File: config.mk
export PLATFORM = asap7
export DESIGN_NAME = bus_switch_n
export DESIGN_NICKNAME = d
export VERILOG_FILES = /design/src/rtl/bus_switch_n.sv
export SDC_FILE = /design/constraint.sdc
export NUM_CORES = 1
export LEC_CHECK = 0
export BUFFER_PORTS_ARGS = -buffer_cell BUFx2_ASAP7_75t_R
export CAP_MARGIN = 20
export CORE_ASPECT_RATIO = 0.5
export CORE_MARGIN = 1
export CORE_UTILIZATION = 25
export CORNER = BC
export DETAILED_ROUTE_END_ITERATION = 6
export RECOVER_POWER = 25
export SYNTH_ARGS = -nofsm -noshare
export SYNTH_HDL_FRONTEND = slang
export SYNTH_SLANG_ARGS = --single-unit
File: constraint.sdc
# times in ps, capacitances in fF
create_clock -name clk -period 290 [get_ports clk]
set_input_delay 14.5 -clock clk [delete_from_list [all_inputs] [get_ports clk]]
set_output_delay 14.5 -clock clk [all_outputs]
set_load 1 [all_outputs]
File: src/rtl/bus_switch_n.sv
// bus_switch_n
// ------------
// Address-decoded 1-to-N bus switch. One inbound addr/data stream is routed
// to NUM_PORTS outbound ports. Each outbound port has its own DEPTH-entry
// FIFO, so a stalled consumer only blocks beats aimed at its own port.
//
// Handshake semantics (all sides): a transfer happens on a rising clk edge
// where valid && ready are both 1. A producer holds valid and its payload
// stable until the transfer happens; ready may depend combinationally on the
// payload (in_ready depends on in_addr).
//
// Ports:
//   clk        in   1             clock, rising edge
//   resetn     in   1             synchronous active-low reset
//   in_valid   in   1             inbound beat valid
//   in_ready   out  1             switch can take the inbound beat
//   in_addr    in   AW            inbound address (forwarded unmodified)
//   in_data    in   DW            inbound data
//   out_valid  out  NUM_PORTS     per-port head-of-FIFO valid
//   out_ready  in   NUM_PORTS     per-port consumer ready
//   out_addr   out  NUM_PORTS*AW  port p at [p*AW +: AW]
//   out_data   out  NUM_PORTS*DW  port p at [p*DW +: DW]
//   drop_cnt   out  16            discarded beats, saturating at 16'hFFFF
//
// Region decode: the top clog2(NUM_PORTS) address bits select the port.
// DROP_ON_FULL=0 backpressures on a full target FIFO; DROP_ON_FULL=1 always
// accepts and discards beats aimed at a full FIFO.

module bus_switch_n #(
  parameter int AW           = 8,
  parameter int DW           = 16,
  parameter int NUM_PORTS    = 4,
  parameter int DEPTH        = 4,
  parameter int DROP_ON_FULL = 0
) (
  input  logic                    clk,
  input  logic                    resetn,
  input  logic                    in_valid,
  output logic                    in_ready,
  input  logic [AW-1:0]           in_addr,
  input  logic [DW-1:0]           in_data,
  output logic [NUM_PORTS-1:0]    out_valid,
  input  logic [NUM_PORTS-1:0]    out_ready,
  output logic [NUM_PORTS*AW-1:0] out_addr,
  output logic [NUM_PORTS*DW-1:0] out_data,
  output logic [15:0]             drop_cnt
);

  localparam int PSEL_W = $clog2(NUM_PORTS);
  localparam int IDX_W  = $clog2(DEPTH);
  localparam int PTR_W  = IDX_W + 1;

  // Pointers carry one extra wrap bit so full and empty are distinguishable.
  logic [PTR_W-1:0] wr_ptr_q [NUM_PORTS];
  logic [PTR_W-1:0] wr_ptr_d [NUM_PORTS];
  logic [PTR_W-1:0] rd_ptr_q [NUM_PORTS];
  logic [PTR_W-1:0] rd_ptr_d [NUM_PORTS];

  logic [AW-1:0] addr_mem_q [NUM_PORTS][DEPTH];
  logic [AW-1:0] addr_mem_d [NUM_PORTS][DEPTH];
  logic [DW-1:0] data_mem_q [NUM_PORTS][DEPTH];
  logic [DW-1:0] data_mem_d [NUM_PORTS][DEPTH];

  logic [15:0] drop_cnt_q;
  logic [15:0] drop_cnt_d;

  logic [NUM_PORTS-1:0] full;
  logic [NUM_PORTS-1:0] empty;
  logic [NUM_PORTS-1:0] pop;
  logic [PSEL_W-1:0]    sel;
  logic                 push;
  logic                 drop;

  // FIFO status and inbound accept decisions. Full is taken from the
  // registered pointers, so a same-cycle pop never frees room for a push.
  always_comb begin
    for (int p = 0; p < NUM_PORTS; p++) begin
      empty[p] = (wr_ptr_q[p] == rd_ptr_q[p]);
      full[p]  = (wr_ptr_q[p][PTR_W-1] != rd_ptr_q[p][PTR_W-1]) &&
                 (wr_ptr_q[p][IDX_W-1:0] == rd_ptr_q[p][IDX_W-1:0]);
      pop[p]   = !empty[p] && out_ready[p];
    end
    sel      = in_addr[AW-1 -: PSEL_W];
    in_ready = (DROP_ON_FULL != 0) ? 1'b1 : !full[sel];
    push     = in_valid && in_ready && !full[sel];
    drop     = in_valid && in_ready && full[sel];
  end

  // Next-state: pointer advance, storage write, drop counter.
  always_comb begin
    wr_ptr_d   = wr_ptr_q;
    rd_ptr_d   = rd_ptr_q;
    addr_mem_d = addr_mem_q;
    data_mem_d = data_mem_q;
    drop_cnt_d = drop_cnt_q;

    for (int p = 0; p < NUM_PORTS; p++) begin
      if (pop[p]) begin
        rd_ptr_d[p] = rd_ptr_q[p] + PTR_W'(1);
      end
    end

    if (push) begin
      addr_mem_d[sel][wr_ptr_q[sel][IDX_W-1:0]] = in_addr;
      data_mem_d[sel][wr_ptr_q[sel][IDX_W-1:0]] = in_data;
      wr_ptr_d[sel] = wr_ptr_q[sel] + PTR_W'(1);
    end

    if (drop && (drop_cnt_q != 16'hFFFF)) begin
      drop_cnt_d = drop_cnt_q + 16'd1;
    end
  end

  // Outputs come straight from registered storage: the head entry is
  // addressed by the read pointer and cannot change while it is not popped.
  always_comb begin
    out_valid = ~empty;
    out_addr  = '0;
    out_data  = '0;
    for (int p = 0; p < NUM_PORTS; p++) begin
      out_addr[p*AW +: AW] = addr_mem_q[p][rd_ptr_q[p][IDX_W-1:0]];
      out_data[p*DW +: DW] = data_mem_q[p][rd_ptr_q[p][IDX_W-1:0]];
    end
    drop_cnt = drop_cnt_q;
  end

  // Storage is cleared on reset so the head outputs read zero afterwards.
  always_ff @(posedge clk) begin
    if (!resetn) begin
      for (int p = 0; p < NUM_PORTS; p++) begin
        wr_ptr_q[p] <= '0;
        rd_ptr_q[p] <= '0;
        for (int e = 0; e < DEPTH; e++) begin
          addr_mem_q[p][e] <= '0;
          data_mem_q[p][e] <= '0;
        end
      end
      drop_cnt_q <= '0;
    end else begin
      wr_ptr_q   <= wr_ptr_d;
      rd_ptr_q   <= rd_ptr_d;
      addr_mem_q <= addr_mem_d;
      data_mem_q <= data_mem_d;
      drop_cnt_q <= drop_cnt_d;
    end
  end

endmodule

# Yosys cells after proc, flatten, opt, wreduce, memory -nomap -nowiden
# Cells that the tools add are included.
# Widths: inputs -> output; s select.
# word_totals
ff_bits	424
out_inout_bits	117
# classes
addsub	6
n_eq_ne	13
bitwise_logic	7
order_cmp	9
reduce_logical	19
n_mux	42
# op_table
op	count
$bwmux 256	1
$mux 16	9
$bmux 16 s2	4
$bwmux 128	1
$demux 64 s2	1
$mux 8	9
$bmux 8 s2	4
$demux 32 s2	1
$mux 64	1
$demux 16 s2	1
$mux 32	1
$ge 3x3->1 const B	6
$not 2->3	6
$add 16x1->16 const B	1
$demux 8 s2	1
$ne 16x16->1 const B	1
$add 3x1->3 const B	5
$logic_and 1x1->1	14
$bwmux 12	1
$eq 3x3->1	4
$mux 3	3
$eq 2x2->1	4
$bmux 3 s2	1
$demux 3 s2	1
7 further kinds	15

# Logic depth before layout (Yosys ltp)
# Gate-level depths: netlist (run 1).
# depth
depth_word	12
mapped_depth	10
depth_no_buf	5

# Worst setup path after synthesis (run 1)
# No wires, ideal clock.
# synth_timing
kind	register -> register
startpoint	reg wr_ptr_q[5] in the netlist's numbering
endpoint	reg addr_mem_q[51] in the netlist's numbering
stages_incl_launch_ff	8
setup_ps	15.2
setup_slack_ps	64.0
arrival_ps	210.8
path_cell_list	DFFHQNx1 -> XNOR2x2 -> OR4x1 -> AND3x1 -> BUFx2 -> NAND2x1 -> BUFx2 -> OA211x2
# synth_between
elab_chain_cells	7
# synth_rtl
element	line_no	text
start, declared	54	logic [PTR_W-1:0] wr_ptr_q [NUM_PORTS];
start signal, assigned	140	wr_ptr_q <= wr_ptr_d;
$ne 1x1->1 (*)	79	full[p] = (wr_ptr_q[p][PTR_W-1] != rd_ptr_q[p][PTR_W-1]) &&
$logic_and 1x1->1 (*)	79	
$bmux 1 s2 (*)	84, 85	
$mux 1 (not written as such) (*)	84, 85	
$logic_not 1->1 (*)	84, 85	
$logic_and 1x1->1	85	push = in_valid && in_ready && !full[sel];
$logic_and 1x1->1 (*)	85	
end signal, assigned	142	addr_mem_q <= addr_mem_d;
end, declared	59	logic [AW-1:0] addr_mem_q [NUM_PORTS][DEPTH];
# Mark *: on every way between the ends. The rest lies on a longest branch, timed or not. The select of a mux whose other input is x is not followed.
# A chain may end at the register's enable or synchronous reset.

# Worst setup path in the final report (run 1)
# layout_timing
startpoint	reg rd_ptr_q[4] in the netlist's numbering
endpoint	out out_data[45]
# layout_between
elab_chain_cells	4
# layout_rtl
element	line_no	text
start, declared	56	logic [PTR_W-1:0] rd_ptr_q [NUM_PORTS];
start signal, assigned	141	rd_ptr_q <= rd_ptr_d;
$not 2->3 (not written as such)	122	out_data[p*DW +: DW] = data_mem_q[p][rd_ptr_q[p][IDX_W-1:0]];
$bmux 16 s2	122	
$mux 16 (not written as such) (2 in series)	122	
end, declared	45	output logic [NUM_PORTS*DW-1:0] out_data,
# No other way between the ends. The select of a mux whose other input is x is not followed.

==> metrics.txt, run 1 <==
Max Freq 3.35 GHz; DR iter-0 viols 631; Layout area overhead 6.45%; Flop pwr share 43.0%; CTS tree built; failing checks negative hold slack, negative setup slack; PnR worst setup slack -8.13 ps; Worst-path clk slew 14 ps; Final Hold Slack -0.647 ps; crit path launch type flop; max-slew violations 0; Ys Warns 1; GPL Wtd Cong 0.559; Reg2Reg Setup Slack 15 ps; Commonest cells post-synth 468 x OA211x2, 408 x DFFHQNx1, 370 x INVx1, 351 x AO21x1, 217 x BUFx2; reg2reg start wr_ptr_q[5]; Final Hold Fails 1; Worst-Skew Late Latency 64 ps; WL final 7.56 mm; share of the synthesized area in the top cell type 40.6%; top cells by area, synth DFFHQNx1 41%, OA211x2 19%, AO21x1 10%, INVx1 5.5%, BUFx2 5.4%; total power 5240 µW; Max IR drop VDD 6.21 mV; largest net degree at the start of global routing 125; placed instance count 2556; Max Cap Violations 0; GRT Total Usage 6.58%; Worst EP required 276 ps; Vias 21800; net switching power 1300 µW; # port buffers 131; starting density of the core 25.2%; minimum clock period 298 ps; kind of end point of the critical path output port; fin cells 2637; die width 50.4 µm; Core ar. 1160 µm²; Synth Cell Area 293 µm²; Slew @ Worst Pin 214 ps; pwr dens 16800 nW/µm²; critical hold path startpoint resetn; fin util 26.8%; drt pass-1 iters 4; Residual DRC 0; Post-synth top flop DFFHQNx1; Final #Nets 2428; critical path arrival 284 ps; register area share after synthesis 40.6%; worst reg2reg endpoint data_mem_q[79]; R2R cell count 6; Sw Share 24.9%; Int Power 3940 µW; Slew headroom 33.2%; DP Wirelength 4.39 mm; Critical path origin rd_ptr_q[4]; run status finished, violations left; number of synthesized register bits 408; CP max FO 98; H-tree levels 1; Remaining Overflow, GRT 0; period utilisation layout 103%; count leader, synth OA211x2; post-CTS setup buffers 0; # IOs 148; row count 89; HP Class input port to flop; share of post-route cells with drive strength above 1 34.0%; CTS root buffer BUFx16f; Clock Tree Buf Depth 3; global-route wire length before repair 11.1 mm; antenna-violating nets left 0; DR WL/cell 2.87 µm; total CTS buffers 23; DR vias/cell 8.28; Setup Viol. Count Final 11; async set or reset register ratio after synthesis 0%; clock skew 7.60 ps; leak pwr 0.218 µW; RSZ-0062 raised after global routing false; Gate power share 14.9%; Worst Setup EP out_data[45]; Avg Inst Size Synth 0.122 µm²; post-synthesis cell type count 31; die area 1320 µm²; Clk pwr share 42.1%; Crit Path Class flop to output port; Die Y 26.2 µm; Cells after Synth 2394; Synth area leader DFFHQNx1; Clock Sinks 408; vias in the first global route 19300; Antenna diodes 0
==> power by group through the flow <==
stage / registers [µW] / clock network, µW / logic (µW)
2_1_floorplan: 2320 / 0 / 628
3_3_place_gp: 2320 / 0 / 760
3_5_place_dp: 2330 / 0 / 761
4_1_cts: 2260 / 2210 / 779
5_1_grt: 2250 / 2270 / 812
6_report: 2250 / 2210 / 780
==> flip-flops by register name, summed over array words and instances (netlist names) <==
signal	count
addr_mem_q	128
rd_ptr_q	12
wr_ptr_q	12
data_mem_q	256
==> cells in the final DEF (no fill, tap or decap), drive strengths merged, types with 2 or more instances in the layout <==
cell type and instances:
OA211 468, DFFHQN 408, INV 373, AO21 351
BUF 267, OR3 160, NAND2 139, NOR2 84
OA21 30, OAI21 22, AND3 19, TIELO 16
XNOR2 15, AND2 13, AOI21 12, XOR2 10
AND4 5, NOR3 5, OR4 4, AOI211 3
OR2 3, NAND3 2, AO211 2
==> worst max-delay path: stages, from the launching register on <==
cell and delay [ps]:
DFFHQNx2 46, BUFx6f 25, NAND2x1 34, OA211x2 24
AO21x1 15, BUFx2 15
==> layout make-up <==
cell class,count,area [µm²]
sequential,408,119
multi-input combinational,1349,136
tie,16,0.700
tap,223,6.50
clock buffer,39,13.6
fill,4917,850
clock inverter,3,0.569
inverter,371,16.3
timing repair buffer,228,18.6
==> worst min-delay path by stage <==
stage	endpoint	slack, ps	cells after the start
floorplan	rd_ptr_q[0]	23	2
global placement	addr_mem_q[22]	37	1
finish	addr_mem_q[6]	-0.6	3
global route	rd_ptr_q[3]	1	5
CTS	data_mem_q[33]	0.6	3
detailed placement	addr_mem_q[22]	37	1
==> metrics by stage <==
| step | setup WS, ps | hold slack (ps) | TNS, ps | cell area, µm² |
|---|---|---|---|---|
| after CTS | 2.48 | 0.602 | 0 | 312 |
| after global placement | 27.3 | 36.7 | 0 | 295 |
| final | -8.13 | -0.647 | -57.6 | 312 |
| after detailed placement | 23.8 | 37.2 | 0 | 295 |
| after global routing | 0.560 | 1.38 | 0 | 312 |
| after floorplan | 64.0 | 23.3 | 0 | 293 |
==> metal layers <==
metal	up-vias	track usage, %	part of all wire (%)	wire length, µm
M1	8120	-	-	-
M2	12200	15.0	38	2870
M3	1262	14.5	51	3880
M4	213	0.961	8.2	618
M5	0	1.05	2.6	193
M6	0	0	0	0
M7	-	0.00856	0	0
==> cell families after synthesis <==
| group | share of synthesized area, % |
|---|---|
| buffers and inverters | 12.7 |
| and+or+nand+nor | 13.3 |
| DFF | 40.6 |
| xor gates and xnor gates | 1.37 |
| other | 0.0149 |
| AOI/OAI and AO/OA | 32.0 |
==> what timing repair did <==
item	4_1_cts	5_1_grt
hold endpoints to repair	177	0
pin swaps	0	6
resized for setup	1	2
setup endpoints to repair	12	24
hold buffers	39	0
(Power assumes the default switching activity.)
==> run 2, diff against run 1 <==
--- a/config.mk
+++ b/config.mk
@@ -12,6 +12,8 @@
 export CORE_UTILIZATION = 25
 export CORNER = BC
 export DETAILED_ROUTE_END_ITERATION = 6
+export GPL_TIMING_DRIVEN = 0
+export PLACE_DENSITY = 0.5
 export RECOVER_POWER = 25
 export SYNTH_ARGS = -nofsm -noshare
 export SYNTH_HDL_FRONTEND = slang
==> run 2 against run 1 <==
Against the previous run: the run now ends clean; sequential power hardly changed; critical path depth is 3 higher; non-clock buffer count is 199 higher; clock-buffer cell count is 4 lower; die area stayed put; maximum frequency is 8.7% higher; global-route usage is 2.1 points higher; via count is 9.9% higher; wire length is 33% higher; largest power group unchanged.
==> metrics.txt, run 2 (synthesis gave the netlist of run 1 again) <==
run status complete, no violations; CP max-delay cell DFFHQNx1; fin util 27.8%; Final Hold Fails 0; kind of end point of the critical path flop; pwr dens 15900 nW/µm²; Layout area overhead 10.4%; period utilisation layout 94.5%; RSZ-0062 raised after global routing false; Max Freq 3.65 GHz; worst-path cell chain BUFx2 > XOR2x2 > OR4x1 > NAND2x1 > BUFx2 > NOR2x1 > BUFx3 > OA211x2; total CTS buffers 23; CTS root buffer BUFx16f; reg2reg start rd_ptr_q[0]; Slew headroom 75.8%; Core ar. 1160 µm²; Final Hold Slack 1.92 ps; Die Y 26.2 µm; Slew @ Worst Pin 77.4 ps; critical path arrival 336 ps; Filler cells 5321; max-slew violations 0; crit-path max cell delay 36 ps; crit path launch type flop; Worst-Skew Late Latency 67 ps; Worst Hold Depth 3; DP Wirelength 7.26 mm; CP max FO 10; WL final 10.0 mm; global-route wire length before repair 13.7 mm; DR vias/cell 8.47; vias in the first global route 20300; share of post-route cells with drive strength above 1 38.7%; Vias 24000; Worst-path clk slew 20 ps; max reg flops 256; Worst Setup EP data_mem_q[9]; GRT Total Usage 8.73%; Setup Viol. Count Final 0; CTS tree built; die area 1320 µm²; Antenna diodes 0; largest net degree at the start of global routing 24; antenna-violating nets left 0; # port buffers 129; most common cell after layout, fill and taps aside OA211x2; Remaining Overflow, GRT 0; Clock Sinks 408; DR WL/cell 3.55 µm; most frequent CP cell BUFx2; R2R cell count 8; Final #Nets 2627; HP Class input port to flop; clock skew 8.29 ps; GPL Wtd Cong 0.587; Max IR drop VDD 6.49 mV; H-tree levels 1; die width 50.4 µm; most frequent cells in the layout 468 x OA211x2, 408 x BUFx2, 408 x DFFHQNx1; Max Cap Violations 0; # IOs 148; post-CTS setup buffers 0; row count 89; Crit Path Class flop to flop; Reg2Reg Setup Slack 16 ps; Worst EP required 352 ps; Fin Setup TNS 0 ps; most flop-heavy register data_mem_q; PnR worst setup slack 15.9 ps; Critical path origin rd_ptr_q[0]; minimum clock period 274 ps; Residual DRC 0; dpl ws 23.9 ps; DR iter-0 viols 559; drt pass-1 iters 5; biggest regs data_mem_q: 256 flops, addr_mem_q: 128 flops; leak pwr 0.227 µW; worst reg2reg endpoint data_mem_q[9]; Clock Tree Buf Depth 3; starting density of the core 25.2%
## run 2: cell types whose count changed in the layout (fill, tap and decap cells not counted), sizes merged
cell | before | now
BUF | 267 | 462
INV | 373 | 375
## run 2: cell type report
type | instances | area [µm²] | share of cell area [%]
clock buffers | 35 | 11.6 | 3.58
inverters | 371 | 16.3 | 5.03
flip-flops and latches | 408 | 119 | 36.8
repair buffers | 162 | 11.8 | 3.66
tie cells | 16 | 0.700 | 0.217
well taps | 223 | 6.50 | 2.01
multi-input cells | 1349 | 136 | 42.2
clock inverters | 5 | 0.744 | 0.230
plain buffers | 265 | 20.4 | 6.30
## run 2: timing repair
item	CTS	global route
hold buffers	33	0
gates resized for setup	0	1
setup endpoints to repair	0	1
hold endpoints to repair	109	0
## run 2: worst min-delay path by stage
stage | startpoint | to | slack, ps
detailed placement | addr_mem_q[86] | addr_mem_q[86] | 37
CTS | in_data[12] | data_mem_q[12] | 0.05
floorplan | out_ready[3] | rd_ptr_q[0] | 23
global placement | addr_mem_q[86] | addr_mem_q[86] | 37
global route | in_data[12] | data_mem_q[12] | 1
finish | in_data[9] | data_mem_q[121] | 2
## run 2: metal layers
| metal | part of all wire [%] | GRT usage, % | vias up | wire, µm |
|---|---|---|---|---|
| M1 | - | - | 8516 | - |
| M5 | 2.4 | 1.28 | 0 | 241 |
| M3 | 49 | 18.5 | 1543 | 4900 |
| M4 | 8.4 | 1.75 | 222 | 848 |
| M6 | 0 | 0 | 0 | 0 |
| M7 | 0 | 0 | - | 0 |
| M2 | 40 | 20.5 | 13700 | 4050 |
## run 2: where the power goes
group | switching (µW) | total [µW] | internal (µW)
combinational | 518 | 882 | 363
sequential | 36.4 | 2250 | 2220
clock | 824 | 2020 | 1190
## run 2: worst max-delay path: cells and delay by family, from the launching register on
family / cells / cell delay [ps]
buffers and inverters: 3 / 85
flip-flops: 1 / 36
XOR/XNOR: 1 / 27
AND/OR/NAND/NOR: 3 / 87
AO/OA/AOI/OAI: 1 / 27
## run 2: metrics by stage
step                cell area (µm²)  total power (µW)  instances
floorplan                       293              2950       2409
global placement                309              3190       2761
detailed placement              309              3190       2761
CTS                             324              5160       2834
global route                    323              5250       2834
finish                          323              5150       2834
==> run 3, diff against run 2 <==
--- a/config.mk
+++ b/config.mk
@@ -12,7 +12,6 @@
 export CORE_UTILIZATION = 25
 export CORNER = BC
 export DETAILED_ROUTE_END_ITERATION = 6
-export GPL_TIMING_DRIVEN = 0
 export PLACE_DENSITY = 0.5
 export RECOVER_POWER = 25
 export SYNTH_ARGS = -nofsm -noshare
==> run 3 against run 2 <==
Against the previous run: the run now ends with negative setup slack unresolved; hold slack improved by 2.4 ps; total power decreased by 1.5%; register-to-register slack improved by 3 ps; clock skew increased by 0.45 ps; wire length decreased by 22%; cell area decreased by 3.7%; final cell count decreased by 6.3%; non-clock buffer count decreased by 178; combinational power decreased by 11%; sequential power about the same; first-iteration DRC count increased by 9.7%; largest power group unchanged.
==> metrics.txt, run 3 (synthesis gave the netlist of run 1 again) <==
DR vias/cell 8.16; largest net degree at the start of global routing 99; pwr dens 16300 nW/µm²; WL final 7.79 mm; Max IR drop VDD 6.01 mV; Clock Tree Buf Depth 3; WL M3 3.88 mm; Final Hold Fails 0; CTS tree built; Storage cell area 119 µm²; kind of end point of the critical path output port; M4 capacity usage during global routing 1.06%; clock skew 8.74 ps; run status finished, violations left; row count 89; leak pwr 0.218 µW; crit path launch type flop; Slew @ Worst Pin 206 ps; Final #Nets 2448; vias in the first global route 19100; biggest regs data_mem_q: 256 flops, addr_mem_q: 128 flops; critical path arrival 290 ps; GPL Wtd Cong 0.543; Vias 21700; GR Util M2 16.0%; Core ar. 1160 µm²; Antenna diodes 0; Crit Path Class flop to output port; H-tree levels 1; minimum clock period 305 ps; Clock Sinks 408; Worst-path clk slew 21 ps; most frequent cells in the layout 468 x OA211x2, 404 x DFFHQNx1, 368 x INVx1; gr busiest metal M2; die width 50.4 µm; CP max FO 98; Max Cap Violations 0; M3 usage 14.4%; most flop-heavy register data_mem_q; DP Wirelength 4.72 mm; Residual DRC 0; Worst Hold Depth 3; Final Cell Area 311 µm²; global-route wire length before repair 11.3 mm; period utilisation layout 105%; wl on M2 3.17 mm; Filler cells 5037; most common cell after layout, fill and taps aside OA211x2; total power 5070 µW; dpl ws 36.8 ps; antenna-violating nets left 0; Max Freq 3.28 GHz; die area 1320 µm²; # port buffers 131; Remaining Overflow, GRT 0; Fin Setup TNS -124 ps; Worst-Skew Late Latency 65 ps; Final Hold Slack 4.28 ps; post-CTS setup buffers 0; Setup Viol. Count Final 12; max-slew violations 0; Slew headroom 35.7%; total CTS buffers 22; failing checks negative setup slack; share of post-route cells with drive strength above 1 34.5%; DR iter-0 viols 613; area of the multi-input gates 136 µm²; # IOs 148; DR WL M4 502 µm; area post-placement 297 µm²; drt pass-1 iters 5; Worst EP required 276 ps; HP Class input port to flop; starting density of the core 25.2%; Die Y 26.2 µm; R2R cell count 6; max reg flops 256; PnR worst setup slack -14.8 ps; CTS root buffer BUFx16f; Layout area overhead 6.29%; GRT Total Usage 6.78%; DR WL/cell 2.93 µm
==> run 3: cell types whose count changed in the layout (fill, tap and decap cells not counted), sizes merged <==
cell     change
BUF        -177
CKINVDC      -1
==> run 3: per-layer routing <==
layer	up-vias	part of all wire [%]
M5	0	3.1
M1	8159	-
M7	-	0
M6	0	0
M4	210	6.4
M3	1060	50
M2	12200	41
==> run 3: report_power, final <==
group	switching (µW)	leakage [µW]	internal, µW
Sequential	36.0	0.0673	2220
Clock	792	0.0126	1250
Combinational	456	0.138	326
Total	1280	0.218	3790
==> run 3: worst paths after layout <==
kind	end	slack, ps	start
hold reg to reg	addr_mem_q[86]	37	addr_mem_q[86]
setup / recovery	out_data[24]	-15	rd_ptr_q[7]
hold / removal	data_mem_q[111]	4	in_data[15]
setup reg to reg	addr_mem_q[124]	19	wr_ptr_q[3]
==> run 3: worst max-delay path: stages, from the launching register on <==
cell	delay, ps
DFFHQNx2	47
BUFx8	32
NAND2x1	34
OA211x2	24
AO21x1	13
BUFx2	14
==> run 3: cell type report <==
type | instances | share of cell area [%]
tap | 223 | 2.09
tie | 16 | 0.225
inverter | 371 | 5.23
timing repair buffer | 249 | 6.36
sequential | 408 | 38.3
multi-input combinational | 1349 | 43.8
clock inverter | 4 | 0.0937
clock buffer | 36 | 3.91
==> run 3: what timing repair did <==
action                                  in CTS  in global routing
pin swaps                                    0                  2
gates cloned                                 0                  0
hold buffers                                35                  1
endpoints found under the setup margin       2                 51
endpoints found under the hold margin      174                  1
gates resized for setup                      1                  6
==> run 3: per-stage QoR <==
step                util (%)  std cells
global route            26.8       2656
global placement        25.5       2580
detailed placement      25.5       2580
CTS                     26.8       2655
floorplan                  -       2409
finish                  26.8       2656
